$ cat config.mk
export PLATFORM = ihp-sg13g2
export DESIGN_NAME = dac_tx
export DESIGN_NICKNAME = d
export VERILOG_FILES = /design/src/rtl/dac_tx.sv
export SDC_FILE = /design/constraint.sdc
export NUM_CORES = 1
export LEC_CHECK = 0
export ABC_CLOCK_PERIOD_IN_PS = 1900
export BUFFER_PORTS_ARGS = -buffer_cell sg13g2_buf_2
export CAP_MARGIN = 20
export CORE_AREA = 18 18 81 84
export CTS_CLUSTER_SIZE = 6
export DETAILED_ROUTE_END_ITERATION = 8
export DIE_AREA = 0 0 99 102
export GPL_ROUTABILITY_DRIVEN = 0
export PLACE_DENSITY = 0.69
export SYNTH_ARGS = -nofsm -noshare
export SYNTH_HDL_FRONTEND = slang
export SYNTH_SLANG_ARGS = --single-unit
$ cat constraint.sdc
create_clock -name sclk -period 1.9 [get_ports sclk]
set_input_delay 0 -clock sclk [delete_from_list [all_inputs] [get_ports sclk]]
set_output_delay 0 -clock sclk [all_outputs]
set_load 0.005 [all_outputs]
$ cat src/rtl/dac_tx.sv
// ---------------------------------------------------------------------------
// dac_tx
//
// Serial transmitter for the 12-bit DAC channel. A 12-bit sample is accepted
// on a tx_start strobe while the block is idle. It is framed as a 16-bit word
// {2'b00, PD_MODE, din} and shifted out MSB-first while sync is held low.
// The block runs on the same slow serial clock that is routed to the DAC
// SCLK pin. Each bit changes on a rising edge and is stable across the
// following falling edge, which is where the DAC latches it.
//
// Frame timing, with the sample accepted on rising edge k:
//   k .. k+15 : SHIFT, sync low, sdata = frame bit 15 .. 0
//   k+16      : GAP,   sync high, tx_done_tick high, sdata low
//   k+17      : IDLE,  tx_ready high; the earliest next acceptance is k+18
//
// Parameters:
//   PD_MODE      power-down field placed in frame bits [13:12] (00 = normal)
//
// Ports:
//   sclk         serial/system clock
//   rst          asynchronous, active-high reset
//   tx_start     request to send din; honoured only while tx_ready is high
//   din[11:0]    sample to transmit; captured on the accepting edge
//   tx_ready     high while idle and able to accept a new sample
//   tx_done_tick one-cycle pulse after the 16th bit has been driven
//   sync         DAC frame select, active-low, low for exactly 16 cycles
//   sdata        serial data, MSB first
// ---------------------------------------------------------------------------
module dac_tx #(
    parameter logic [1:0] PD_MODE = 2'b00
) (
    input  logic        sclk,
    input  logic        rst,
    input  logic        tx_start,
    input  logic [11:0] din,
    output logic        tx_ready,
    output logic        tx_done_tick,
    output logic        sync,
    output logic        sdata
);

    typedef enum logic [1:0] {
        IDLE  = 2'd0,
        SHIFT = 2'd1,
        GAP   = 2'd2
    } state_t;

    state_t      state_q;
    state_t      state_d;
    logic [15:0] shreg_q;
    logic [15:0] shreg_d;
    logic [3:0]  cnt_q;
    logic [3:0]  cnt_d;
    logic [15:0] frame_word;

    // The two don't-care bits are driven as zero. The sample is captured
    // only through the shift-register load, so din may change freely after
    // the sample has been accepted.
    assign frame_word = {2'b00, PD_MODE, din};

    // State, shift register and bit counter. The reset is asynchronous, so
    // an abort in mid-frame raises sync and drops sdata at once, without
    // waiting for a clock edge.
    always_ff @(posedge sclk or posedge rst) begin
        if (rst) begin
            state_q <= IDLE;
            shreg_q <= 16'h0000;
            cnt_q   <= 4'd0;
        end else begin
            state_q <= state_d;
            shreg_q <= shreg_d;
            cnt_q   <= cnt_d;
        end
    end

    // Next-state and output decode. Every output comes from the state
    // register or the shift register, never from tx_start. As a result sync
    // cannot glitch low outside SHIFT.
    always_comb begin
        state_d      = state_q;
        shreg_d      = shreg_q;
        cnt_d        = cnt_q;
        sync         = 1'b1;
        tx_ready     = 1'b0;
        tx_done_tick = 1'b0;

        unique case (state_q)
            IDLE: begin
                tx_ready = 1'b1;
                shreg_d  = 16'h0000;
                if (tx_start) begin
                    shreg_d = frame_word;
                    cnt_d   = 4'd0;
                    state_d = SHIFT;
                end
            end

            SHIFT: begin
                sync    = 1'b0;
                shreg_d = {shreg_q[14:0], 1'b0};
                cnt_d   = cnt_q + 4'd1;
                // The final shift empties the register, so sdata is already
                // low when the block enters GAP. The counter wraps to 0 here.
                if (cnt_q == 4'd15) begin
                    state_d = GAP;
                end
            end

            GAP: begin
                tx_done_tick = 1'b1;
                shreg_d      = 16'h0000;
                state_d      = IDLE;
            end

            default: begin
                shreg_d = 16'h0000;
                cnt_d   = 4'd0;
                state_d = IDLE;
            end
        endcase
    end

    assign sdata = shreg_q[15];

endmodule

Yosys cells after proc, flatten, opt, wreduce, memory -nomap -nowiden
Cells that the tools add are included.

word-level totals
  output and inout port bits = 4
  register bits = 22
  input bits = 15

cells by class
  bitwise gates (word level) = 1
  eq/ne operators = 5
  add/sub/neg operators = 1
  mux-type cells = 10
  reductions and logical operators = 3

operators with widths
  kind                                                                    number
  16-bit one-hot mux with 2 select lines                                  1
  12-bit two-way mux                                                      1
  4-bit one-hot mux with 3 select lines                                   1
  4-bit by 1-bit adder with 4-bit output (second input constant)          1
  4-bit equality test (second input constant)                             1
  2-bit two-way mux                                                       2
  4-bit two-way mux                                                       1
  2-bit inequality test (second input constant)                           2
  2-bit one-hot mux with 2 select lines                                   1
  2-bit AND reduction                                                     2
  1-bit two-way mux                                                       3
  2-bit by 1-bit equality test with 1-bit output (second input constant)  1
  2-bit equality test (second input constant)                             1
  2-bit zero test                                                         1
  1-bit NOT                                                               1

Longest topological paths before layout
Gate-level depths: netlist of the first run.

  depth in word-level cells = 3
  depth in mapped cells = 4

Worst setup path before layout of the first run
Ideal clock, no wire load.

  path type = register -> register
  start point = register state_q[0]
  end point = register shreg_q[10]
  arrival = 684 ps
  clock period less this slack = 801 ps
  stages on the path, launching flop included = 5
  setup slack = 1,099 ps
  path through = dfrbpq_1 -> nor2b_2 -> buf_4 -> and2_1 -> a21o_1

between the ends
  word-level cells in the longest chain between the ends = 2
  elaborated cells on any way between the ends = 3

RTL lines
  item                                                                               RTL line  source
  start: declaration                                                                 48        state_t state_q;
  start signal: assignment                                                           70        state_q <= state_d;
  2-bit by 1-bit equality test with 1-bit output or 2-bit zero test (tied branches)  87        unique case (state_q)
  16-bit one-hot mux with 2 select lines (*)                                         87
  named net shreg_d[10]                                                              51        logic [15:0] shreg_d;
  end signal: assignment                                                             71        shreg_q <= shreg_d;
  end: declaration                                                                   50        logic [15:0] shreg_q;

The timed path passes the listed nets; every way through them passes the cells marked *.
A chain may end at the register's enable or synchronous reset.

Final worst setup path of the first run
  start point = register state_q[0]
  end point = output port sync

between the ends
  word-level cells in the longest chain between the ends = 2

RTL lines
  item                                            RTL line  source
  2-bit by 1-bit equality test with 1-bit output  87
  1-bit two-way mux                               87
  end: declaration                                38        output logic sync,

Every way passes these cells.

==> reports/results.ini, run 1 <==
[outcome]
status=finished clean

[sta]
finalSetupViolations=0
rsz0062_at_grt=no
final_max_slew_viol_count=0
fin_skew_ns=0.00882
hold_viol=0
period_share_pct=54.0
fanout_violations=0
period_minus_slack_ns=1.03
timing.setup.tns_ns=0
timing.fmax_mhz=974
relSlewSlack_pct=90.6
tightest_slew_ns=0.237

[clock_network]
cts.sinks=22
cts.repair.resized=0
clkTransAtPathRegs_ns=0.07
clkLatencyLatePin_ns=0.20
cts_tree=built
htree_levels=2
cts-buffers-inserted=5
cts_root_buf=buf_2
postCtsSetupBuffers=0
cts_buffer_depth=2

[run]
maxCapViolCount=0

[die]
chipWidth_um=99
rows=17
die-area_um2=10100
core_um2=4010
initial_utilization_pct=40.8
die_h_um=102
tapCellCount=0
ios=19

[detailed_routing]
wirelength_mm=2.52
post_drt_wl_per_cell_um=22.1
antenna_left=0
drc=0
drtPass1Iterations=3
drtIter0Drc=22
vias=594
viasPerCell=5.21

[pwr]
powerDensity_nw_per_um2=659
ir_drop_v=0.00328
p_leak_nw=134

[global_route]
antenna_found_initial=0
overflow=0
track_usage_pct=4.01
grt_max_degree=9
grt_pass1_vias=672
grt_pass1_wl_mm=4.19

[cells_and_area]
multi_input_area_um2=517
nNetsFinal=129
regArea_um2=1080
num_antenna_cells=0
fill_cells=226
post-route-util_pct=51.3
drive_above_1_share_pct=22.8
area_growth_pct=25.9

[yosys]
synth_warnings=1
ys_types=18
syn_inst=74
yosysMostFrequentCell=dfrbpq_1
netlist_top_cells_count=dfrbpq_1 (22), and2_1 (16), a21o_1 (13)
synthFlopType=dfrbpq_1
synth_top_area_share_pct=65.9
ys_seq_elements=22
ys_seq_area_share_pct=65.9
syn-cell-area_um2=1630
yosysTopAreaCell=dfrbpq_1
synthesis.nets=89
avgSynthCellArea_um2=22.1
synth_area_leaders=dfrbpq_1 (66%), a21o_1 (10%), and2_1 (8.9%), buf_4 (1.8%), xor2_1 (1.8%)

[critical_path]
crit_family=buffers and inverters
crit_required_ns=1.90
worstSetupPathType=flip-flop to primary output
critPathMaxFanout=7
worstPathCellList=nor2b_2, buf_1, inv_1, buf_2
critPathLaunchType=flip-flop
critPathSlowestCell=dfrbpq_1
cpPeakStageDelay_ns=0.26
endpoint_kind=primary output
critPathArrivalTime_ns=1.03
critPathBufInv=3

[placed_design]
hpwlAfterDp_mm=1.76
numPortBuffers=18

[worst_hold_path]
hp-class=primary input to flip-flop

-- registers in the layout, summed over array words and instances (netlist names) --
name and flops:
shreg_q 16, cnt_q 4, state_q 2
-- report_power, final --
part           switching (mW)  internal [mW]
registers              0.0525          0.863
logic                   0.114          0.172
clock network          0.0977         0.0558
total                   0.265           1.09
-- stage by stage --
| step | std cells | power (mW) | instance area [um2] | setup slack [ns] | hold WS, ns |
|---|---|---|---|---|---|
| 2_1_floorplan | 74 | 1.13 | 1630 | 1.10 | 0.0865 |
| 3_3_place_gp | 95 | 1.19 | 1810 | 0.943 | 0.157 |
| 3_5_place_dp | 95 | 1.20 | 1810 | 0.924 | 0.157 |
| 4_1_cts | 114 | 1.37 | 2060 | 0.847 | 0.0859 |
| 5_1_grt | 114 | 1.43 | 2060 | 0.744 | 0.0965 |
| 6_report | 114 | 1.36 | 2060 | 0.873 | 0.0914 |
-- area by class of cell --
type | count | area share, %
clock buffer | 5 | 2.20
clock inverter | 2 | 0.529
inverter | 2 | 0.529
multi-input combinational | 48 | 25.1
sequential | 22 | 52.4
timing repair buffer | 35 | 19.2
-- tightest hold or removal path: cells and delay by family --
kind,cells,cell delay [ns]
buffers and inverters,1,0.05
AND/OR/NAND/NOR,2,0.17
AO/OA/AOI/OAI,1,0.04
-- cell families (layout without fill, tap and decap cells) --
kind of cell	Yosys count	count (layout)	share of synthesized area [%]
buf+inv	4	44	2.44
mux	1	1	1.22
xor+xnor	3	3	2.66
compound gates	15	15	11.2
flops	22	22	65.9
simple gates	29	29	16.5
-- layer usage --
metal	GRT usage, %	routed length [um]	vias to the layer above
Metal5	0	0	-
Metal2	10.5	1460	250
Metal1	-	-	340
Metal4	0	21	0
Metal3	5.98	1040	4
-- path summary, 6_finish.rpt --
kind | depth (start not counted) | slack [ns] | start | endpoint
max in group asynchronous | 3 | 1.44 | rst | shreg_q[1]
worst max register to register | 5 | 0.91 | state_q[0] | cnt_q[1]
worst min-delay path | 4 | 0.09 | tx_start | cnt_q[2]
min in group asynchronous | 2 | 0.15 | rst | cnt_q[0]
worst min register to register | 1 | 0.27 | shreg_q[14] | shreg_q[15]
worst max-delay path | 4 | 0.87 | state_q[0] | sync
-- timing repair --
item / in CTS / in global routing
hold endpoints to repair: 12 / 0
endpoints found under the setup margin: 0 / 0
hold buffers: 12 / 0
-- cells in the final DEF (no fill, tap or decap), types with 2 or more instances in the layout --
cell type	n
nor2b_1	2
o21ai_1	2
a21o_1	13
dlygate4sd3_1	12
and2_1	16
nor2_1	3
inv_1	4
nand3b_1	2
xor2_1	2
buf_2	23
dfrbpq_1	22
buf_1	5
Power figures use the tool's default switching activity.
==> run 2: changes to the inputs <==
--- a/config.mk
+++ b/config.mk
@@ -5,7 +5,7 @@
 export SDC_FILE = /design/constraint.sdc
 export NUM_CORES = 1
 export LEC_CHECK = 0
-export ABC_CLOCK_PERIOD_IN_PS = 1900
+export ABC_CLOCK_PERIOD_IN_PS = 1100
 export BUFFER_PORTS_ARGS = -buffer_cell sg13g2_buf_2
 export CAP_MARGIN = 20
 export CORE_AREA = 18 18 81 84
==> constraint.sdc (replaced) <==
create_clock -name sclk -period 1.1 [get_ports sclk]
set_input_delay 0 -clock sclk [delete_from_list [all_inputs] [get_ports sclk]]
set_output_delay 0 -clock sclk [all_outputs]
set_load 0.005 [all_outputs]
==> reports/results.ini, run 2 (synthesized netlist as in run 1, its figures left out) <==
[pwr]
switching_share_pct=19.3
p_leak_nw=134
p_total_mw=2.34
pwr-share-comb_pct=21.0
power.switching_mw=0.452
powerDensity_nw_per_um2=1140
p_int_mw=1.89
clkPwrFrac_pct=11.1
p_seq_share_pct=67.9
ir_drop_v=0.00794

[cells_and_area]
fill_cells=232
top_register=shreg_q
top_regs=shreg_q (16), cnt_q (4), state_q (2)
largest_reg_flops=16
final_common_cell=buf_2
drive_above_1_share_pct=24.6
nNetsFinal=129
area_growth_pct=26.1
post-route-util_pct=51.4
num_antenna_cells=0
final_cell_mix=buf_2 (25), dfrbpq_1 (22), and2_1 (16)

[die]
chipWidth_um=99
ios=19
rows=17
die_h_um=102
tapCellCount=0
core_um2=4010
initial_utilization_pct=40.8
die-area_um2=10100

[critical_path]
worstPathCellList=nor2b_2, buf_1, and2_1, a21o_1
reg2regPathDepth=4
cpPeakStageDelay_ns=0.26
critPathArrivalTime_ns=1.04
reg2reg_slack_ns=0.14
critPathLaunchType=flip-flop
crit_required_ns=1.19
endpoint_kind=flip-flop
critPathMaxFanout=8
worstSetupPathType=flip-flop to flip-flop
critPathSlowestCell=dfrbpq_1

[detailed_routing]
viasPerCell=5.32
post_drt_wl_per_cell_um=21.6
vias=606
drc=0
wirelength_mm=2.46
antenna_left=0
drtPass1Iterations=2
drtIter0Drc=23

[placed_design]
numPortBuffers=18
hpwlAfterDp_mm=1.77

[clock_network]
cts_buffer_depth=2
cts-buffers-inserted=5
clkTransAtPathRegs_ns=0.07
clkLatencyLatePin_ns=0.20
cts.sinks=22
cts_tree=built
htree_levels=2
postCtsSetupBuffers=0
cts_root_buf=buf_2

[sta]
rsz0062_at_grt=no
hold_viol=0
tightest_slew_ns=0.231
timing.fmax_mhz=1040
finalSetupViolations=0
hold_slack_ns=0.0993
relSlewSlack_pct=90.8
fin_skew_ns=0.00615
period_share_pct=87.0
timing.setup.tns_ns=0
final_max_slew_viol_count=0
period_minus_slack_ns=0.957
fanout_violations=0

[worst_hold_path]
hp-class=primary input to flip-flop
hold_path_depth=4

[global_route]
grt_pass1_vias=667
grt_max_degree=9
track_usage_pct=3.80
overflow=0
antenna_found_initial=0
grt_pass1_wl_mm=4.04

[outcome]
status=finished clean

[run]
maxCapViolCount=0

## run 2: routing by layer
metal | wire length, um | vias up | GRT usage, %
Metal1 | - | 339 | -
Metal2 | 1430 | 265 | 9.92
Metal3 | 1030 | 2 | 5.69
Metal4 | 2 | 0 | 0
Metal5 | 0 | - | 0
## run 2: power groups by stage
stage                     clock, mW  sequential, mW  combinational, mW
after detailed placement          0            1.61              0.470
after floorplan                   0            1.58              0.368
final                         0.259            1.59              0.492
after CTS                     0.269            1.59              0.499
after global routing          0.296            1.61              0.553
after global placement            0            1.61              0.458
## run 2: final cells by class
| class | count | area (um2) | share of cell area [%] |
|---|---|---|---|
| clock buffer | 5 | 45.4 | 2.20 |
| clock inverter | 2 | 10.9 | 0.528 |
| inverter | 2 | 10.9 | 0.528 |
| multi-input combinational | 48 | 517 | 25.1 |
| sequential | 22 | 1080 | 52.3 |
| timing repair buffer | 35 | 399 | 19.4 |
## run 2: worst paths after layout
kind / endpoint / start
setup reg to reg: shreg_q[6] / state_q[0]
hold / removal: cnt_q[3] / tx_start
hold reg to reg: shreg_q[14] / shreg_q[13]
min in group asynchronous: shreg_q[14] / rst
max in group asynchronous: shreg_q[0] / rst
setup / recovery: shreg_q[6] / state_q[0]
## run 2: through the flow
stage,setup WS [ns],cell area [um2],cells
after floorplan,0.299,1630,74
after global placement,0.202,1810,95
after global routing,0.0442,2060,114
after CTS,0.117,2060,114
final,0.143,2060,114
after detailed placement,0.146,1810,95
## run 2: what timing repair did
item | CTS | global route
endpoints found under the hold margin | 12 | 0
resized for setup | 0 | 0
hold buffers | 12 | 0
## run 2: worst max-delay path: cells and delay by family (launching register included)
family	cells	cell delay, ns
AND/OR/NAND/NOR	2	0.34
flip-flops	1	0.26
buffers and inverters	1	0.18
AO/OA/AOI/OAI	1	0.07
==> run 3: changes to the inputs <==
--- a/config.mk
+++ b/config.mk
@@ -7,13 +7,12 @@
 export LEC_CHECK = 0
 export ABC_CLOCK_PERIOD_IN_PS = 1100
 export BUFFER_PORTS_ARGS = -buffer_cell sg13g2_buf_2
-export CAP_MARGIN = 20
 export CORE_AREA = 18 18 81 84
 export CTS_CLUSTER_SIZE = 6
 export DETAILED_ROUTE_END_ITERATION = 8
 export DIE_AREA = 0 0 99 102
 export GPL_ROUTABILITY_DRIVEN = 0
-export PLACE_DENSITY = 0.69
+export PLACE_DENSITY = 0.66
 export SYNTH_ARGS = -nofsm -noshare
 export SYNTH_HDL_FRONTEND = slang
 export SYNTH_SLANG_ARGS = --single-unit
==> reports/results.ini, run 3 (synthesized netlist as in run 1, its figures left out) <==
[detailed_routing]
post_drt_wl_per_cell_um=21.1
drtIter0Drc=31
vias=604
drc=0
drtPass1Iterations=4
antenna_left=0
viasPerCell=5.25
wirelength_mm=2.43

[placed_design]
place_inst=96
numPortBuffers=18
hpwlAfterDp_mm=1.78

[global_route]
track_usage_pct=3.84
overflow=0
grt_pass1_wl_mm=4.15
antenna_found_initial=0
grt_max_degree=9
grt_pass1_vias=686

[critical_path]
worstSetupPathType=flip-flop to flip-flop
rr_endpoint=shreg_q[8]
endpoint_kind=flip-flop
reg2reg_slack_ns=0.16
crit_required_ns=1.18
rr_startpoint=state_q[0]
critPathLaunchType=flip-flop
critPathMaxFanout=8
critPathArrivalTime_ns=1.02
reg2regPathDepth=4

[outcome]
status=finished clean

[clock_network]
clkTransAtPathRegs_ns=0.07
htree_levels=2
cts-buffers-inserted=5
cts_root_buf=buf_2
postCtsSetupBuffers=0
cts.sinks=22
cts_buffer_depth=2
clkLatencyLatePin_ns=0.20
cts_tree=built

[sta]
rsz0062_at_grt=no
period_minus_slack_ns=0.936
fanout_violations=0
hold_viol=0
timing.fmax_mhz=1070
hold_slack_ns=0.107
finalSetupViolations=0
fin_skew_ns=0.0120
final_max_slew_viol_count=0
timing.setup.tns_ns=0
tightest_slew_ns=0.219
relSlewSlack_pct=91.3
period_share_pct=85.1

[die]
initial_utilization_pct=40.8
chipWidth_um=99
ios=19
die-area_um2=10100
core_um2=4010
tapCellCount=0
die_h_um=102
rows=17

[worst_hold_path]
hold_start=tx_start
hold_path_depth=4
hp-class=primary input to flip-flop
hold_end=cnt_q[3]

[cells_and_area]
final_cell_mix=buf_2 (24), dfrbpq_1 (22), and2_1 (16)
post-route-util_pct=51.5
final_common_cell=buf_2
final_cells=115
drive_above_1_share_pct=23.5
top_regs=shreg_q (16), cnt_q (4), state_q (2)
top_register=shreg_q
area_growth_pct=26.4
num_antenna_cells=0
nNetsFinal=130
largest_reg_flops=16

[pwr]
p_leak_nw=134
powerDensity_nw_per_um2=1130
ir_drop_v=0.00614
p_total_mw=2.34

[run]
maxCapViolCount=0

==> run 3: final cells by class <==
class	count	area (um2)
clock buffer	5	45.4
clock inverter	2	10.9
fill	227	1940
inverter	2	10.9
multi-input combinational	48	517
sequential	22	1080
timing repair buffer	36	405
==> run 3: worst max path at each step <==
stage | from | to | slack (ns) | depth (start not counted)
2_1_floorplan | state_q[0] | shreg_q[10] | 0.30 | 4
3_3_place_gp | state_q[0] | shreg_q[7] | 0.19 | 4
4_1_cts | state_q[0] | shreg_q[7] | 0.16 | 4
5_1_grt | state_q[0] | shreg_q[7] | 0.06 | 4
3_5_place_dp | state_q[0] | shreg_q[7] | 0.20 | 4
6_report | state_q[0] | shreg_q[8] | 0.16 | 4
==> run 3: worst max-delay path: stages, from the launching register on <==
cell and delay (ns):
dfrbpq_1 0.26, nor2b_2 0.20, buf_1 0.17, and2_1 0.12, a21o_1 0.07
==> run 3: report_power, final <==
group | switching (mW) | internal (mW)
sequential | 0.0951 | 1.49
clock | 0.164 | 0.0963
combinational | 0.194 | 0.300
total | 0.453 | 1.89
==> run 3: timing repair <==
action | CTS | global route
hold buffers | 12 | 0
setup endpoints to repair | 0 | 0
gates resized for setup | 0 | 0
hold endpoints to repair | 12 | 0
==> run 3: metal layers <==
metal   share of wire (%)  routed length (um)  up-vias  GRT usage [%]
Metal1                  -                   -      342              -
Metal4                  0                   0        0              0
Metal3                 42                1020        0           5.87
Metal5                  0                   0        -              0
Metal2                 58                1410      262           9.87
==> run 3: stage by stage <==
stage                     instance area [um2]  worst slack, ns
after global routing                     2070           0.0583
final                                    2070            0.164
after CTS                                2070            0.158
after global placement                   1810            0.193
after detailed placement                 1810            0.195
after floorplan                          1630            0.299
